## config.mk

```make
export PLATFORM = asap7
export DESIGN_NAME = cj_fuzz_monitor
export DESIGN_NICKNAME = d
export VERILOG_FILES = /design/src/rtl/cj_fuzz_monitor.sv
export SDC_FILE = /design/constraint.sdc
export NUM_CORES = 1
export LEC_CHECK = 0
export ABC_CLOCK_PERIOD_IN_PS = 756
export BUFFER_PORTS_ARGS = -buffer_cell BUFx4_ASAP7_75t_R
export CORE_MARGIN = 1
export CORE_UTILIZATION = 50
export CORNER = BC
export DETAILED_ROUTE_END_ITERATION = 16
export PLACE_DENSITY_LB_ADDON = 0.3
export RECOVER_POWER = 100
export REMOVE_ABC_BUFFERS = 1
export SLEW_MARGIN = 20
export SYNTH_ARGS = -nofsm -noshare
export SYNTH_HDL_FRONTEND = slang
export SYNTH_SLANG_ARGS = --single-unit
```

## constraint.sdc

```tcl
# times in ps, capacitances in fF
create_clock -name clock -period 756 [get_ports clock]
set_input_delay 75.6 -clock clock [delete_from_list [all_inputs] [get_ports clock]]
set_output_delay 75.6 -clock clock [all_outputs]
set_load 5 [all_outputs]
```

## src/rtl/cj_fuzz_monitor.sv

```systemverilog
// Run-completion monitor: drives an LFSR key stream into a small direct-mapped
// tag cache, counts lookups and hits, and raises tohost[0] after NUM_REQ lookups.
module cj_fuzz_monitor #(
  parameter logic [31:0] NUM_REQ   = 32'd1024,
  parameter int          ENTRIES   = 16,
  parameter int          ADDR_BITS = 10,
  parameter logic [31:0] LFSR_SEED = 32'h0000_0001
) (
  input  logic        clock,
  input  logic        reset,
  output logic [63:0] tohost,
  output logic [63:0] crednum,
  output logic [63:0] credhit
);

  localparam int          IDX_BITS = $clog2(ENTRIES);
  localparam int          TAG_BITS = ADDR_BITS - IDX_BITS;
  localparam logic [31:0] SEED     = (LFSR_SEED == 32'd0) ? 32'd1 : LFSR_SEED;
  localparam logic [31:0] POLY     = 32'h8020_0003;
  localparam logic [63:0] LIMIT    = {32'd0, NUM_REQ};

  typedef enum logic {
    RUN  = 1'b0,
    DONE = 1'b1
  } state_t;

  state_t              state_q;
  state_t              state_d;
  logic [31:0]         lfsr_q;
  logic [31:0]         lfsr_d;
  logic [63:0]         num_q;
  logic [63:0]         num_d;
  logic [63:0]         hit_cnt_q;
  logic [63:0]         hit_cnt_d;
  logic [ENTRIES-1:0]  valid_q;
  logic [TAG_BITS-1:0] tag_q [ENTRIES];

  logic [ADDR_BITS-1:0] key;
  logic [IDX_BITS-1:0]  idx;
  logic [TAG_BITS-1:0]  tag;
  logic                 hit;
  logic                 fill;

  assign key = lfsr_q[ADDR_BITS-1:0];
  assign idx = key[IDX_BITS-1:0];
  assign tag = key[ADDR_BITS-1:IDX_BITS];
  assign hit = valid_q[idx] && (tag_q[idx] == tag);

  // A zero NUM_REQ reaches the limit with no lookup, so RUN checks the limit first.
  always_comb begin
    state_d   = state_q;
    lfsr_d    = lfsr_q;
    num_d     = num_q;
    hit_cnt_d = hit_cnt_q;
    fill      = 1'b0;
    if (state_q == RUN) begin
      if (num_q == LIMIT) begin
        state_d = DONE;
      end else begin
        fill      = !hit;
        num_d     = num_q + 64'd1;
        hit_cnt_d = hit_cnt_q + {63'd0, hit};
        lfsr_d    = lfsr_q[0] ? ((lfsr_q >> 1) ^ POLY) : (lfsr_q >> 1);
        if (num_d == LIMIT) begin
          state_d = DONE;
        end
      end
    end
  end

  always_ff @(posedge clock) begin
    if (!reset) begin
      state_q   <= RUN;
      lfsr_q    <= SEED;
      num_q     <= 64'd0;
      hit_cnt_q <= 64'd0;
      valid_q   <= '0;
    end else begin
      state_q   <= state_d;
      lfsr_q    <= lfsr_d;
      num_q     <= num_d;
      hit_cnt_q <= hit_cnt_d;
      if (fill) begin
        valid_q[idx] <= 1'b1;
      end
    end
  end

  // Tags need no reset; an entry is only trusted once its valid bit is set.
  always_ff @(posedge clock) begin
    if (reset && fill) begin
      tag_q[idx] <= tag;
    end
  end

  assign tohost  = {63'd0, state_q == DONE};
  assign crednum = num_q;
  assign credhit = hit_cnt_q;

endmodule

```

## asap7_excerpts/config.mk

```make
# Some lines of asap7/config.mk
# The design's config.mk overrides what is set with ?=.
export DONT_USE_CELLS          = *x1p*_ASAP7* *xp*_ASAP7*
export DONT_USE_CELLS          += SDF* ICG*
export PLACE_DENSITY ?= 0.60
export MIN_ROUTING_LAYER       ?= M2
export MIN_CLK_ROUTING_LAYER   ?= M4
export MAX_ROUTING_LAYER       ?= M7
```

## asap7_excerpts/tech.lef

```lef
# Some lines of asap7/lef/asap7_tech_1x_201209.lef
LAYER M2
  TYPE ROUTING ;
  DIRECTION HORIZONTAL ;
  WIDTH 0.018 ;
  PITCH 0.045 0.036 ;
END M2
LAYER M3
  TYPE ROUTING ;
  DIRECTION VERTICAL ;
  PITCH 0.036 ;
  WIDTH 0.018 ;
END M3
LAYER M4
  TYPE ROUTING ;
  DIRECTION HORIZONTAL ;
  PITCH 0.048 ;
  WIDTH 0.024 ;
END M4
LAYER M5
  TYPE ROUTING ;
  DIRECTION VERTICAL ;
  PITCH 0.048 ;
  WIDTH 0.024 ;
END M5
LAYER M6
  TYPE ROUTING ;
  DIRECTION HORIZONTAL ;
  PITCH 0.064 ;
  WIDTH 0.032 ;
END M6
LAYER M7
  TYPE ROUTING ;
  DIRECTION VERTICAL ;
  PITCH 0.064 ;
  WIDTH 0.032 ;
  TYPE ROUTING ;
  DIRECTION VERTICAL ;
END M7
# Some lines of asap7/lef/asap7sc7p5t_28_R_1x_220121a.lef
SITE asap7sc7p5t
  CLASS CORE ;
  SIZE 0.054 BY 0.270 ;
END asap7sc7p5t
```

## asap7_excerpts/setRC.tcl

```tcl
# Some lines of asap7/setRC.tcl
# kohm/um and fF/um, for estimates until the routed wires are extracted.
set_layer_rc -layer M2 -resistance 4.62311E-02 -capacitance 1.84542E-01
set_layer_rc -layer M3 -resistance 3.63251E-02 -capacitance 1.53955E-01
set_layer_rc -layer M4 -resistance 2.03083E-02 -capacitance 1.89434E-01
set_layer_rc -layer M5 -resistance 1.93005E-02 -capacitance 1.71593E-01
set_layer_rc -layer M6 -resistance 1.18619E-02 -capacitance 1.76146E-01
set_layer_rc -layer M7 -resistance 1.25311E-02 -capacitance 1.47030E-01
set_wire_rc -signal -resistance 3.23151E-02 -capacitance 1.73323E-01
set_wire_rc -clock -resistance 5.13971E-02 -capacitance 1.44549E-01
```

## asap7_excerpts/cells.lib

```liberty
/* Parts of the Liberty data used for synthesis and timing (excerpt, values as in the source).
   Cells: for some kinds of gate, the type with the most instances after synthesis (run 1). Some
   cells of the worst setup path after synthesis (run 1) are included. Some of that path's arcs have
   their delay table, with only the index points near the path's slews and loads. All files have the
   units and conditions of the first. Everything else is left out. */
/* asap7/lib/NLDM/asap7sc7p5t_INVBUF_RVT_FF_nldm_220122.lib.gz */
library (asap7sc7p5t_INVBUF_RVT_FF_nldm_211120) {
  delay_model : table_lookup;
  capacitive_load_unit (1,ff);
  leakage_power_unit : "1pW";
  time_unit : "1ps";
  voltage_unit : "1V";
  input_threshold_pct_fall : 50;
  input_threshold_pct_rise : 50;
  nom_temperature : 0;
  nom_voltage : 0.77;
  output_threshold_pct_fall : 50;
  output_threshold_pct_rise : 50;
  slew_lower_threshold_pct_fall : 10;
  slew_lower_threshold_pct_rise : 10;
  slew_upper_threshold_pct_fall : 90;
  slew_upper_threshold_pct_rise : 90;
  operating_conditions (PVT_0P77V_0C) {
    process : 1;
    temperature : 0;
    voltage : 0.77;
  }
  lu_table_template (delay_template_7x7_x1) {
    variable_1 : input_net_transition;
    variable_2 : total_output_net_capacitance;
  }
  cell (BUFx2_ASAP7_75t_R) {
    area : 0.0729;
    leakage_power () {
      value : 86.9786;
    }
    pin (Y) {
      direction : output;
      function : "A";
      timing () {
        related_pin : "A";
        timing_sense : positive_unate;
        timing_type : combinational;
        cell_fall (delay_template_7x7_x1) {
          index_1 ("5, 10");
          index_2 ("2.88, 5.76, 11.52");
          values ( \
            "15.6055, 19.421, 26.363", \
            "17.2451, 21.0313, 27.9712" \
          );
        }
      }
    }
    pin (A) {
      direction : input;
      capacitance : 0.577042;
      rise_capacitance : 0.577042;
      fall_capacitance : 0.576706;
    }
  }
  cell (INVx1_ASAP7_75t_R) {
    area : 0.04374;
    leakage_power () {
      value : 32.6162;
    }
    pin (Y) {
      direction : output;
      function : "!A";
    }
    pin (A) {
      direction : input;
      capacitance : 0.683716;
      rise_capacitance : 0.683678;
      fall_capacitance : 0.683716;
    }
  }
}
/* asap7/lib/NLDM/asap7sc7p5t_OA_RVT_FF_nldm_211120.lib.gz */
library (asap7sc7p5t_OA_RVT_FF_nldm_211120) {
  lu_table_template (delay_template_7x7_x1) {
    variable_1 : input_net_transition;
    variable_2 : total_output_net_capacitance;
  }
  cell (OA21x2_ASAP7_75t_R) {
    area : 0.10206;
    pin (Y) {
      direction : output;
      function : "(A1 * B) + (A2 * B)";
      timing () {
        related_pin : "A2";
        timing_sense : positive_unate;
        timing_type : combinational;
        cell_rise (delay_template_7x7_x1) {
          index_1 ("5, 10");
          index_2 ("1.44, 2.88");
          values ( \
            "15.2143, 17.7537", \
            "16.5926, 19.1316" \
          );
        }
      }
    }
    pin (A1) {
      direction : input;
      capacitance : 0.618357;
      rise_capacitance : 0.61012;
      fall_capacitance : 0.618357;
    }
    pin (A2) {
      direction : input;
      capacitance : 0.64849;
      rise_capacitance : 0.64849;
      fall_capacitance : 0.648421;
    }
    pin (B) {
      direction : input;
      capacitance : 0.636321;
      rise_capacitance : 0.636321;
      fall_capacitance : 0.629252;
    }
  }
}
/* asap7/lib/NLDM/asap7sc7p5t_SIMPLE_RVT_FF_nldm_211120.lib.gz */
library (asap7sc7p5t_SIMPLE_RVT_FF_nldm_250407) {
  lu_table_template (delay_template_7x7) {
    variable_1 : input_net_transition;
    variable_2 : total_output_net_capacitance;
  }
  cell (AND4x1_ASAP7_75t_R) {
    area : 0.10206;
    cell_leakage_power : 60.849;
    leakage_power () {
      value : 60.849;
    }
    pin (Y) {
      direction : output;
      function : "(A * B * C * D)";
      timing () {
        related_pin : "D";
        timing_sense : positive_unate;
        timing_type : combinational;
        cell_rise (delay_template_7x7) {
          index_1 ("10, 20");
          index_2 ("0.72, 1.44, 2.88");
          values ( \
            "22.1376, 25.022, 29.858", \
            "23.1777, 26.0617, 30.894" \
          );
        }
      }
    }
    pin (A) {
      direction : input;
      capacitance : 0.65759;
      rise_capacitance : 0.656388;
      fall_capacitance : 0.65759;
    }
    pin (B) {
      direction : input;
      capacitance : 0.613859;
      rise_capacitance : 0.613859;
      fall_capacitance : 0.603316;
    }
    pin (C) {
      direction : input;
      capacitance : 0.612111;
      rise_capacitance : 0.612111;
      fall_capacitance : 0.600632;
    }
    pin (D) {
      direction : input;
      capacitance : 0.630056;
      rise_capacitance : 0.630056;
      fall_capacitance : 0.617848;
    }
  }
  cell (OR3x1_ASAP7_75t_R) {
    area : 0.08748;
    pin (Y) {
      direction : output;
      function : "(A) + (B) + (C)";
      timing () {
        related_pin : "B";
        timing_sense : positive_unate;
        timing_type : combinational;
        cell_fall (delay_template_7x7) {
          index_1 ("10, 20, 40");
          index_2 ("0.72, 1.44, 2.88");
          values ( \
            "20.2748, 22.8326, 27.0857", \
            "22.4748, 25.0305, 29.2927", \
            "25.9875, 28.6273, 33.0291" \
          );
        }
      }
    }
    pin (A) {
      direction : input;
      capacitance : 0.653695;
      rise_capacitance : 0.653695;
      fall_capacitance : 0.652467;
    }
    pin (B) {
      direction : input;
      capacitance : 0.613187;
      rise_capacitance : 0.60146;
      fall_capacitance : 0.613187;
    }
    pin (C) {
      direction : input;
      capacitance : 0.646268;
      rise_capacitance : 0.633163;
      fall_capacitance : 0.646268;
    }
  }
  cell (XNOR2x2_ASAP7_75t_R) {
    area : 0.16038;
    pin (Y) {
      direction : output;
      function : "(A * B) + (!A * !B)";
      timing () {
        related_pin : "B";
        timing_sense : non_unate;
        timing_type : combinational;
        cell_rise (delay_template_7x7) {
          index_1 ("10, 20");
          index_2 ("1.44, 2.88");
          values ( \
            "21.748, 24.0141", \
            "24.3823, 26.647" \
          );
        }
      }
    }
    pin (A) {
      direction : input;
      capacitance : 1.08224;
      rise_capacitance : 1.07583;
      fall_capacitance : 1.08224;
    }
    pin (B) {
      direction : input;
      capacitance : 1.01434;
      rise_capacitance : 1.01434;
      fall_capacitance : 0.918217;
    }
  }
}
/* asap7/lib/NLDM/asap7sc7p5t_SEQ_RVT_FF_nldm_220123.lib */
library (asap7sc7p5t_SEQ_RVT_FF_nldm_220123) {
  lu_table_template (delay_template_7x7) {
    variable_1 : input_net_transition;
    variable_2 : total_output_net_capacitance;
  }
  cell (DFFHQNx1_ASAP7_75t_R) {
    area : 0.2916;
    leakage_power () {
      value : 150.698;
    }
    pin (QN) {
      direction : output;
      function : "IQN";
      timing () {
        related_pin : "CLK";
        timing_sense : non_unate;
        timing_type : rising_edge;
        cell_fall (delay_template_7x7) {
          index_1 ("5, 10");
          index_2 ("2.88, 5.76");
          values ( \
            "41.5655, 50.4255", \
            "43.095, 51.954" \
          );
        }
      }
    }
    pin (CLK) {
      direction : input;
      capacitance : 0.52201;
      rise_capacitance : 0.517449;
      fall_capacitance : 0.52201;
    }
    pin (D) {
      direction : input;
      capacitance : 0.62135;
      rise_capacitance : 0.62135;
      fall_capacitance : 0.619256;
    }
    ff (IQN,IQNN) {
      clocked_on : "CLK";
      next_state : "!D";
    }
  }
}
```

Cells and area after synthesis (run 1), for the excerpt's cell types.
Instances and area: DFFHQNx1 (count 277, area of all instances 80.773 um^2); INVx1 (count 235, area of all instances 10.279 um^2); BUFx2 (count 200, area of all instances 14.580 um^2); AND4x1 (count 127, area of all instances 12.962 um^2); OR3x1 (count 127, area of all instances 11.110 um^2); XNOR2x2 (count 24, area of all instances 3.849 um^2); OA21x2 (count 21, area of all instances 2.143 um^2); types not in the excerpt (26) (count 929, area of all instances 99.450 um^2); all cells (count 1940, area of all instances 235.146 um^2).

Slew, load and delay along the worst setup path after synthesis (run 1). No wires, ideal clock.

Path type: flip-flop to flip-flop. Clock arrival at the launching flip-flop: 0.0 ps.

Arcs: DFFHQNx1 (timing arc CLK to QN, transitions rise to fall, input transition 0.0 ps, output load 4.08 fF, cell delay 43.7 ps); OR5x1 (timing arc D to Y, transitions fall to fall, input transition 30.3 ps, output load 2.44 fF, cell delay 41.8 ps); OR4x1 (timing arc B to Y, transitions fall to fall, input transition 20.5 ps, output load 0.58 fF, cell delay 26.4 ps); BUFx2 (timing arc A to Y, transitions fall to fall, input transition 9.2 ps, output load 6.02 fF, cell delay 21.1 ps); OR3x1 (timing arc B to Y, transitions fall to fall, input transition 17.9 ps, output load 0.69 fF, cell delay 21.9 ps); BUFx3 (timing arc A to Y, transitions fall to fall, input transition 8.6 ps, output load 6.61 fF, cell delay 18.4 ps); OR3x1 (timing arc C to Y, transitions fall to fall, input transition 14.1 ps, output load 5.28 fF, cell delay 34.3 ps); OR3x1 (timing arc B to Y, transitions fall to fall, input transition 30.3 ps, output load 1.49 fF, cell delay 27.0 ps); XNOR2x2 (timing arc B to Y, transitions fall to rise, input transition 12.8 ps, output load 1.54 fF, cell delay 22.6 ps); AND5x1 (timing arc E to Y, transitions rise to rise, input transition 9.5 ps, output load 0.63 fF, cell delay 29.7 ps); AND4x1 (timing arc D to Y, transitions rise to rise, input transition 11.8 ps, output load 0.65 fF, cell delay 22.0 ps); OA21x2 (timing arc A2 to Y, transitions rise to rise, input transition 10.0 ps, output load 0.62 fF, cell delay 15.1 ps).

Arrival: 324.1 ps. Data required time: 740.9 ps. Setup slack: 416.9 ps.

==> results by stage, run 1 <==
Status:
- The flow ran to the end, but the final reports show violations.
- The final reports fail on capacitance limit.

STA:
- The max-slew violation total from the final report is 0.
- For the final database, setup skew stands at 8.52 ps.
- Setup violations remaining at the end of the flow were counted as 0.
- For this run, the top clock speed supported by timing is around 1.6 GHz.
- The worst path meets setup with 149 ps of slack.
- The part of the cycle the worst path needs is 80.3%.
- The worst slew slack as a fraction of its limit is 0.359%.
- The final critical delay including setup and external delays is 607 ps.
- The number of hold violations in the final report is 0.
- Setup repair after global routing left no endpoint under its margin.
- The transition time at the pin with the least slew margin is between 300 and 400 ps.

Clock tree:
- The post-CTS setup repair buffer count is 0.
- The number of sinks on the clock net is between 200 and 300.
- The count of instances resized after the clock tree is built is 0.
- Buffers inserted during clock tree synthesis total 17.
- The maximum clock insertion buffer count is 3.
- TritonCTS built the clock tree.
- The clock reaches the later pin of the worst-skew pair after 67 ps.
- The root buffer cell is BUFx8_ASAP7_75t_R.
- Clock-pin slew was measured on the worst setup and hold paths at approximately 14 ps.
- The number of hold buffers added after cts is 0.
- The maximum level of the CTS H-tree is 1.

Setup path:
- The data arrival time of the critical path is 668 ps.
- The worst setup path is captured at a register.
- Data on the critical path is required at its endpoint by 817 ps.
- In this run the worst path has a maximum fanout of between 50 and 60.
- By startpoint and endpoint, the worst setup path is classified as reg -> reg.
- The type of element launching the critical path is a register.

Routing:
- The via density per instance is ~8.5.
- The total length of routed wires is ~5300 um.
- The remaining antenna violation count is 0.
- The first routing iteration left ~570 violations.
- Across all layers, the routed design uses 17918 vias.
- The average wire per standard cell is 2.52 um.
- The number of iterations in the first detailed-routing pass is 4.
- In the routed design, unresolved DRC markers number 0.

Logic synthesis:
- In the synthesized netlist the dominant register cell turns out to be DFFHQNx1_ASAP7_75t_R.
- After synthesis, the mean cell area works out to 0.121 sq um.
- The count of synthesis-stage warnings from yosys is 1.
- The synthesized area is 235 sq um.
- Counting every instance in the synthesized netlist gives 1940.
- The synthesized design contains roughly 280 register bits.
- The number of different library cells used by synthesis comes to 33.
- In the synthesized netlist the async set-or-reset flop fraction comes to 0%.
- Sequential cells were found to cover 34.4% of the synthesized design area.

Flow run:
- The tool flagged a number of max-cap violations equal to 2.

Floorplan:
- The die is 23.7 um wide.
- The chip height is 23.7 um.
- In this run the core area contains 80 standard-cell rows.
- The boundary pin count is 194.
- The total area inside the core boundary comes to 468 sq um.
- The initial core utilization is 50.3%.
- The die covers 561 sq um.

Global routing:
- For this run, the total global-route usage over all layers was measured as between 10% and 20%.
- The number of global-route vias before repair is 15779.
- The total global routing overflow is 0.
- The wire length of the first global-routing pass is 8300 um.
- Entering global routing, the biggest net connects 67 pins.

Layout:
- Once layout is complete, the utilization of the core stands at 53.0%.
- The number of nets in the finished design is 1948.
- From synthesis to final layout, the design area changed by 5.34%.
- Cells with a size suffix above 1 make up 24.1% of the layout.
- 0 antenna diodes ended up in the layout.

Power and ir drop:
- The power density relative to cell area is ~4700 mW/mm^2.
- Summing internal, switching and leakage power gives ~1.2 mW.
- Across the VDD grid, the largest voltage drop is approximately 3.7 mV.
- The static power due to leakage is between 150 and 200 nW.

Place:
- The worst slack at placement is 247 ps.
- The sum of net half-perimeters after detailed placement is between 3000 and 4000 um.
- The congestion estimate from routability-driven global placement came to 0.579.
- Buffers placed on the I/O ports in this run total 130.

Worst hold path:
- The worst hold path class is reg -> reg.
==> through the flow <==
stage / TNS [ps] / hold slack (ps) / area [sq um] / cells
2_1_floorplan: -556 / 33.3 / 221 / 1784
3_3_place_gp: 0 / 34.2 / 241 / 2087
3_5_place_dp: 0 / 34.7 / 241 / 2087
4_1_cts: 0 / 35.0 / 248 / 2116
5_1_grt: 0 / 36.2 / 248 / 2116
6_report: 0 / 34.7 / 248 / 2116
==> cell usage after synthesis (2+ instances only) <==
cell | n | area share, %
AND2x2_ASAP7_75t_R | 68 | 2.5
OR5x1_ASAP7_75t_R | 34 | 1.7
NAND3x1_ASAP7_75t_R | 21 | 1.4
INVx2_ASAP7_75t_R | 2 | 0.050
XNOR2x2_ASAP7_75t_R | 24 | 1.6
AO31x2_ASAP7_75t_R | 13 | 1.3
AND4x1_ASAP7_75t_R | 127 | 5.5
BUFx6f_ASAP7_75t_R | 5 | 0.31
OA21x2_ASAP7_75t_R | 21 | 0.91
OR2x2_ASAP7_75t_R | 49 | 1.8
OAI21x1_ASAP7_75t_R | 36 | 1.8
AOI22x1_ASAP7_75t_R | 3 | 0.19
AOI221x1_ASAP7_75t_R | 2 | 0.17
AO32x1_ASAP7_75t_R | 6 | 0.30
INVx1_ASAP7_75t_R | 235 | 4.4
NOR2x1_ASAP7_75t_R | 49 | 1.8
OR3x1_ASAP7_75t_R | 127 | 4.7
AO21x1_ASAP7_75t_R | 77 | 2.9
NAND2x1_ASAP7_75t_R | 116 | 4.3
DFFHQNx1_ASAP7_75t_R | 277 | 34
OA31x2_ASAP7_75t_R | 9 | 0.84
AOI21x1_ASAP7_75t_R | 107 | 5.3
BUFx2_ASAP7_75t_R | 200 | 6.2
BUFx3_ASAP7_75t_R | 13 | 0.48
XOR2x2_ASAP7_75t_R | 2 | 0.14
AND5x1_ASAP7_75t_R | 57 | 2.8
AND3x1_ASAP7_75t_R | 46 | 1.7
NOR3x1_ASAP7_75t_R | 6 | 0.41
OR4x1_ASAP7_75t_R | 88 | 3.8
AOI211x1_ASAP7_75t_R | 9 | 0.67
OA211x2_ASAP7_75t_R | 109 | 5.4
==> registers in the layout (all words and copies together), names as in the netlist, named ones only <==
register / flops
credhit: 64
crednum: 64
lfsr_q: 32
state_q: 1
tag_q: 96
valid_q: 16
==> cell usage in the layout, fill, tap and decap left out, drive strengths merged <==
cell type / instances
AND2: 68
AND3: 46
AND4: 127
AND5: 57
AO21: 77
AO211: 1
AO31: 13
AO32: 6
AOI21: 107
AOI211: 9
AOI22: 3
AOI221: 2
BUF: 170
CKINVDC: 1
DFFHQN: 277
INV: 238
NAND2: 116
NAND3: 21
NOR2: 49
NOR3: 6
OA21: 21
OA211: 109
OA31: 9
OAI21: 36
OR2: 49
OR3: 127
OR4: 88
OR5: 34
TIELO: 63
XNOR2: 24
XOR2: 2
==> layout make-up <==
cell class | count | area (sq um)
clock buffers | 27 | 6.72
clock inverters | 2 | 0.510
fillers | 2444 | 220
inverters | 237 | 10.4
multi-input cells | 1207 | 127
flip-flops and latches | 277 | 80.8
well taps | 160 | 4.67
tie cells | 63 | 2.76
repair buffers | 143 | 14.4
==> kinds of logic after synthesis <==
logic type	share of synthesized area, %
AO/OA/AOI/OAI	19.8
XOR/XNOR	1.77
buffers and inverters	11.4
flip-flops	34.4
other	0.0186
AND/OR/NAND/NOR	32.6
==> critical path, cell delays in order, from the launching register on <==
cell and delay [ps]:
DFFHQNx1_ASAP7_75t_R 156, BUFx2_ASAP7_75t_R 67, NAND2x1_ASAP7_75t_R 10, OA211x2_ASAP7_75t_R 29, OR3x1_ASAP7_75t_R 21, AND3x1_ASAP7_75t_R 21, OA21x2_ASAP7_75t_R 21, OR5x1_ASAP7_75t_R 39
OA31x2_ASAP7_75t_R 63, BUFx6f_ASAP7_75t_R 43, NAND3x1_ASAP7_75t_R 53, OAI21x1_ASAP7_75t_R 15
==> where the power goes <==
part | total [mW] | switching (mW) | internal, mW
sequential | 0.601 | 0.0215 | 0.579
combinational | 0.111 | 0.0666 | 0.0447
clock | 0.456 | 0.207 | 0.250
==> final timing paths <==
kind / startpoint / endpoint / slack [ps] / depth (start not counted)
min: valid_q[13] / valid_q[13] / 35 / 1
max: register / valid_q[13] / 149 / 11
min reg2reg: valid_q[13] / valid_q[13] / 35 / 1
max reg2reg: register / valid_q[13] / 149 / 11
==> routing by layer <==
metal / vias to the layer above / part of all wire, % / routed length, um / global-route usage, %
M7: - / 0 / 0 / 0
M6: 0 / 0 / 0 / 0
M5: 0 / 2.2 / 116 / 1.51
M4: 147 / 9.8 / 522 / 1.92
M3: 1166 / 48 / 2540 / 21.7
M2: 9828 / 40 / 2160 / 28.3
M1: 6777 / - / - / -
Note: power is estimated with default switching activity, not from simulation.
==> run 2, diff against run 1 <==
--- a/config.mk
+++ b/config.mk
@@ -5,7 +5,7 @@
 export SDC_FILE = /design/constraint.sdc
 export NUM_CORES = 1
 export LEC_CHECK = 0
-export ABC_CLOCK_PERIOD_IN_PS = 756
+export ABC_CLOCK_PERIOD_IN_PS = 510
 export BUFFER_PORTS_ARGS = -buffer_cell BUFx4_ASAP7_75t_R
 export CORE_MARGIN = 1
 export CORE_UTILIZATION = 50
==> constraint.sdc (replaced) <==
# times in ps, capacitances in fF
create_clock -name clock -period 510 [get_ports clock]
set_input_delay 51 -clock clock [delete_from_list [all_inputs] [get_ports clock]]
set_output_delay 51 -clock clock [all_outputs]
set_load 5 [all_outputs]
==> run 2 against run 1 <==
Against the previous run: the flow now finishes without violations; clock skew fell by 0.24 ps; maximum frequency up 33%; combinational power rose by 52%; critical path depth fell by 1; register-to-register slack got worse by 94 ps; cell area about the same; power grew 42%; critical endpoint is now credhit[38]; largest power group unchanged.
==> results by stage, run 2 (synthesis gave the netlist of run 1 again) <==
Clock tree:
- The number of hold buffers added after cts is 0.
- The TritonCTS buffer count is 16.
- Buffers added to address setup during post-CTS repair amount to 0.
- The maximum level of the CTS H-tree is 1.
- The clock slew seen by the registers of the worst setup and hold paths is roughly 15 ps.
- For this design, the sink count on the clock tree is 277.
- The source-to-sink clock delay at the later pin of the worst-skew pair is about 68 ps.
- The count of instances resized after the clock tree is built is 0.
- TritonCTS built the clock tree.
- The maximum clock insertion buffer count is 3.
- The root buffer cell is BUFx8_ASAP7_75t_R.

Layout:
- 0 antenna diodes ended up in the layout.
- The share of final-layout standard cells stronger than drive strength 1 is 24.3%.
- The top cell types in the final layout, fill and taps aside, are DFFHQNx1_ASAP7_75t_R, INVx1_ASAP7_75t_R, BUFx4_ASAP7_75t_R, OR3x1_ASAP7_75t_R, AND4x1_ASAP7_75t_R.
- The register ranked first by flip-flop count is tag_q.
- The leading cell type in the layout, fill and taps excluded is DFFHQNx1_ASAP7_75t_R.
- The area added between synthesis and finish is 5.24%.
- The number of flip-flops under the largest register name is 96.
- The number of nets in the finished design is between 1500 and 2000.
- Excluding fillers, the count of instances in the completed layout stands at 2124.

Routing:
- The via count of the routed design is 17887.
- In the routed design, unresolved DRC markers number 0.
- The M3 wire length is approximately 2600 um.
- The number of violations reported at the end of detailed-routing iteration 0 is roughly 520.
- The remaining antenna violation count is 0.
- After detailed routing, the wire length on M2 is 2100 um.
- The average wire per standard cell is 2.52 um.
- The final layout contains routed wiring with a total length of between 5000 and 6000 um.
- The via density per instance is 8.42.
- After detailed routing, the M4 layer carries 565 um of wire.
- The number of iterations in the first detailed-routing pass is 4.

STA:
- Setup violations remaining at the end of the flow were counted as 0.
- The max-slew violation total from the final report is 0.
- Setup repair after global routing left no endpoint under its margin.
- Measured against its own limit, the worst slew margin works out to 30.2%.
- The final critical path takes up 89.3% of the cycle.
- Derived from the worst setup path, the maximum achievable clock frequency is 2.20 GHz.
- The number of hold violations in the final report is 0.
- The transition time at the pin with the least slew margin is 223 ps.
- Counting I/O delays and the setup requirement, the final critical path takes roughly 460 ps.
- On the final layout, the worst clock skew is 8.29 ps.

Power and ir drop:
- The static power due to leakage is 165 nW.
- The power density relative to cell area is 6690 mW/mm^2.
- The final total power is 1.65 mW.
- The worst supply voltage drop on vdd is 4.90 mV.

Floorplan:
- The cell row count is 80.
- The die area is 561 sq um.
- The boundary pin count is 194.
- The initial core utilization is between 50 and 60%.
- The floorplan step set the die width to 23.7 um.
- The floorplan core area is between 400 and 500 sq um.
- In this run the vertical extent of the chip is 23.7 um.

Global routing:
- The number of global-route vias before repair came to roughly 16000.
- The largest net degree at the start of global routing is 97.
- The first global-routing pass estimated around 8300 um of wire.
- Summed over all layers, the global routing overflow is 0.
- Global routing used 11.0% of the available tracks.

Setup path:
- The maximum fanout along the worst path is 22.
- The path type of the worst setup path is reg -> reg.
- The worst setup path is launched from a register.
- For the worst setup path, the data required time is 571 ps.
- For the worst setup path, the data arrival time is 516 ps.
- The endpoint type of the worst setup path is a register.

Flow run:
- Max-cap violations in this run came to 0.

Place:
- The sum of net half-perimeters after detailed placement is roughly 3700 um.
- During placement, the flow inserted port buffers numbering 130.
- The congestion estimate from routability-driven global placement came to 0.570.
- The cell count after placement is 2097.

Worst hold path:
- The worst hold path class is in -> reg.

Status:
- The flow ran to the end, and the final reports show no timing, DRC or antenna violations.
## run 2: area by class of cell
type / count / area [sq um]
Fill cell: 2422 / 220
Multi-Input combinational cell: 1207 / 127
Sequential cell: 277 / 80.8
Timing Repair Buffer: 153 / 15.5
Inverter: 237 / 10.4
Clock buffer: 24 / 5.61
Tap cell: 160 / 4.67
Tie cell: 63 / 2.76
Clock inverter: 3 / 0.292
## run 2: critical path: stages, from the launching register on
cell                  delay [ps]
DFFHQNx1_ASAP7_75t_R          77
INVx1_ASAP7_75t_R             50
OA211x2_ASAP7_75t_R           45
OR3x1_ASAP7_75t_R             21
AND3x1_ASAP7_75t_R            21
OA21x2_ASAP7_75t_R            21
OR5x1_ASAP7_75t_R             39
OR4x1_ASAP7_75t_R             60
BUFx2_ASAP7_75t_R             48
OR4x1_ASAP7_75t_R             34
AO21x1_ASAP7_75t_R            16
## run 2: worst paths after layout
kind	from	slack [ps]	cells after the start	end
max	register	55	10	credhit[38]
min	reset	16	2	crednum[41]
max reg2reg	register	55	10	credhit[38]
min reg2reg	valid_q[12]	35	1	valid_q[12]
## run 2: metal layers
metal	GRT usage, %	vias up	part of all wire, %
M5	1.57	0	2.2
M6	0	0	0
M3	21.8	1224	48
M2	27.6	9728	39
M7	0	-	0
M1	-	6794	-
M4	2.39	141	11
## run 2: metrics by stage
step | setup slack, ps | TNS [ps] | area [sq um] | util [%] | hold WS (ps)
6_report | 54.6 | 0 | 247 | 52.9 | 15.6
5_1_grt | 46.1 | 0 | 247 | 52.9 | 15.1
4_1_cts | 94.0 | 0 | 248 | 52.9 | 12.4
3_5_place_dp | 91.9 | 0 | 242 | 51.7 | 35.1
3_3_place_gp | 89.8 | 0 | 242 | 51.7 | 35.0
2_1_floorplan | -262 | -31243 | 221 | - | 33.3
## run 2: power breakdown
group	internal [mW]	leakage [nW]	switching (mW)
sequential	0.858	42.3	0.0272
combinational	0.0663	117	0.103
clock	0.303	5.64	0.297
total	1.23	165	0.427
==> run 3, diff against run 2 <==
--- a/config.mk
+++ b/config.mk
@@ -7,8 +7,7 @@
 export LEC_CHECK = 0
 export ABC_CLOCK_PERIOD_IN_PS = 510
 export BUFFER_PORTS_ARGS = -buffer_cell BUFx4_ASAP7_75t_R
-export CORE_MARGIN = 1
-export CORE_UTILIZATION = 50
+export CORE_UTILIZATION = 45
 export CORNER = BC
 export DETAILED_ROUTE_END_ITERATION = 16
 export PLACE_DENSITY_LB_ADDON = 0.3
==> run 3 against run 2 <==
Against the previous run: register-to-register slack better by 7 ps; power is 2.2% higher; critical path type unchanged; sequential cell count stayed put; sequential power hardly changed; worst hold slack better by 13 ps; setup slack better by 6.6 ps; non-clock buffer count is 1 higher; critical path depth is 1 higher; clock power is 6.0% higher; count of clock-buffer cells in the layout is 1 lower; largest cell class unchanged; maximum frequency is 1.5% higher; utilization is 4.9 points lower.
==> results by stage, run 3 (synthesis gave the netlist of run 1 again) <==
Setup path:
- The kind of cell with the highest combined delay on the critical path is simple AND/OR/NAND/NOR gates.
- The end of the worst register-to-register path is valid_q[0].
- The standard cell with the maximum stage delay on the critical path is DFFHQNx1_ASAP7_75t_R.
- The largest stage delay on the critical path is 78 ps.
- The slack of the worst reg-to-reg path is 61 ps.
- The critical path contains buffers and inverters numbering 2 combined.
- The termination of the worst setup path is valid_q[0].
- The critical path crosses 11 cells after its start point.
- The data arrival time of the critical path is 512 ps.
- Data on the critical path is required at its endpoint by between 500 and 600 ps.
- The depth of the most critical reg-to-reg path is 11.
- The path type of the worst setup path is reg -> reg.
- STA classifies the critical path startpoint as a register.
- The endpoint type of the worst setup path is a register.
- The critical path goes through BUFx2 -> NAND2x1 -> OA211x2 -> OR3x1 -> AND3x1 -> OA21x2 -> OR5x1 -> OA31x2 -> BUFx6f -> NAND3x1 -> OAI21x1.
- Of all nets on the critical path, the largest fanout is 44.

Status:
- The flow ran to the end, and the final reports show no timing, DRC or antenna violations.

Place:
- The count of buffers added on input and output ports is 130.
- At the end of routability-driven placement, the weighted congestion stood at 0.573.
- Timing analysis after detailed placement gives a worst setup slack of 101 ps.
- Detailed placement finished with a half-perimeter wire length of 3800 um.

Floorplan:
- The initial core utilization is a little under half.
- From left edge to right edge, the die measures 24.9 um.
- Pin placement for this block handled 194 I/O pins.
- The floorplan step set the die height to about 25 um.
- The floorplan step defined a die boundary enclosing a little over 600 sq um.
- After floorplanning, the core was sized to cover 517 sq um.
- After floorplanning, the core was divided into between 80 and 90 placement rows.

Layout:
- The combined area of the multi-input logic cells is between 100 and 150 sq um.
- In the final design database the tool counted 1958 nets.
- The register ranked first by flip-flop count is tag_q.
- Leaving out fill and tap cells, the most frequent cells in the layout are DFFHQNx1_ASAP7_75t_R, INVx1_ASAP7_75t_R, BUFx4_ASAP7_75t_R, OR3x1_ASAP7_75t_R, AND4x1_ASAP7_75t_R.
- Compared with the post-synthesis result, the final layout area differs by 5.59%.
- Leaving out fill and tap cells, the most frequent cell in the layout is DFFHQNx1_ASAP7_75t_R.
- The register with the most flip-flops in the layout has 96 of them.
- The post-route netlist has 24.4% of its cells at a drive strength greater than 1.
- Fill cells in the final layout number 2593.
- The count of antenna diodes in the layout is 0.
- In the final layout, flip-flops and latches occupy 80.8 sq um.

Global routing:
- The number of global-route vias before repair is 15880.
- Global routing finished with a remaining overflow of 0.
- The global-route M4 utilization is 2.22%.
- The wire length of the first global-routing pass is 8420 um.
- The largest net degree at the start of global routing is 76.
- The global-route layer with the greatest usage is M2.
- Global routing consumed, on the M2 layer, around 26% of the routing resources.
- Global routing used 10.3% of the available tracks.
- The M3 layer usage reported by global route is 20.3%.

Power and ir drop:
- VDD sags by at most 2.64 mV.
- Power comes to 1.69 mW.
- The static power due to leakage is 165 nW.
- In this run the power density over the cells is 6810 mW/mm^2.

STA:
- Setup repair after global routing left no endpoint under its margin.
- The final critical delay including setup and external delays is roughly 450 ps.
- For this run, the top clock speed supported by timing is 2.23 GHz.
- The transition time at the pin with the least slew margin is 242 ps.
- On the final layout, the worst clock skew is 7.37 ps.
- The final count of negative-setup-slack endpoints is 0.
- Across all hold checks on the routed design, the worst slack comes to 29.0 ps.
- The number of hold violations in the final report is 0.
- Once routing completed, OpenROAD measured the worst setup slack at 61.2 ps.
- The final critical path takes up 88.0% of the cycle.
- The max-slew violation total from the final report is 0.
- Headroom to the max-slew limit came out at 24.4%.

Clock tree:
- The source-to-sink clock delay at the later pin of the worst-skew pair is 67 ps.
- The clock slew seen by the registers of the worst setup and hold paths is 13 ps.
- Post-CTS timing repair inserted 0 buffers for setup.
- The number of sinks on the clock net is 277.
- Buffers inserted to repair hold after CTS numbered 0.
- TritonCTS built the clock tree.
- CTS built an H-tree with a depth of 1.
- The TritonCTS buffer count is 16.
- The root buffer cell is BUFx8_ASAP7_75t_R.
- The maximum clock insertion buffer count is 3.
- The count of instances resized after the clock tree is built is 0.

Worst hold path:
- The worst hold path class is in -> reg.

Routing:
- The via count of the routed design is 17836.
- The number of iterations in the first detailed-routing pass is 4.
- After detailed routing, the total wire length is 5490 um.
- The via density per instance is between 8 and 9.
- For this block, the initial DRC count from the detailed router was 515.
- After detailed routing, the number of remaining DRC violations is 0.
- The remaining antenna violation count is 0.
- Dividing the detail-routed wire length by the instance count gives 2.57 um.

Flow run:
- The max-capacitance violation count is 0.
run 3: cell count changes in the layout (fill, tap and decap cells not counted), moves of 2 or more:
| cell | previous run | this run |
|---|---|---|
| BUFx2_ASAP7_75t_R | 11 | 6 |
| BUFx4f_ASAP7_75t_R | 2 | 4 |
| INVx1_ASAP7_75t_R | 236 | 234 |
| INVx2_ASAP7_75t_R | 1 | 3 |
| INVx3_ASAP7_75t_R | 1 | 3 |
run 3: routing by layer:
metal,wire [um],up-vias,share of wire [%]
M2,2160,9653,39
M4,590,156,11
M7,0,-,0
M1,-,6795,-
M3,2580,1232,47
M5,150,0,2.7
M6,0,0,0
run 3: worst min-delay path by stage:
stage                     cells after the start  slack, ps           to         from
after floorplan                               1         33  valid_q[13]  valid_q[13]
after global placement                        1         34   valid_q[8]   valid_q[8]
after detailed placement                      1         35   valid_q[8]   valid_q[8]
after CTS                                     2         25  crednum[38]        reset
after global routing                          2         28  crednum[40]        reset
final                                         2         29  crednum[41]        reset
run 3: area by class of cell:
class	instances	area share (%)
clock buffer	23	2.48
clock inverter	3	0.0881
inverter	237	4.19
multi-input combinational	1207	51.3
sequential	277	32.5
tap	168	1.97
tie	63	1.11
timing repair buffer	154	6.27
run 3: stage by stage:
step                util, %  cells  instance area (sq um)  setup TNS, ps
floorplan                 -   1784                    221         -31243
global placement       46.8   2106                    242              0
detailed placement     46.8   2106                    242              0
CTS                    48.1   2132                    249              0
global route           48.0   2132                    248              0
finish                 48.0   2132                    248              0
run 3: power by group:
part	internal, mW	total, mW	switching [mW]
clock	0.338	0.636	0.298
combinational	0.0667	0.169	0.103
sequential	0.858	0.886	0.0277
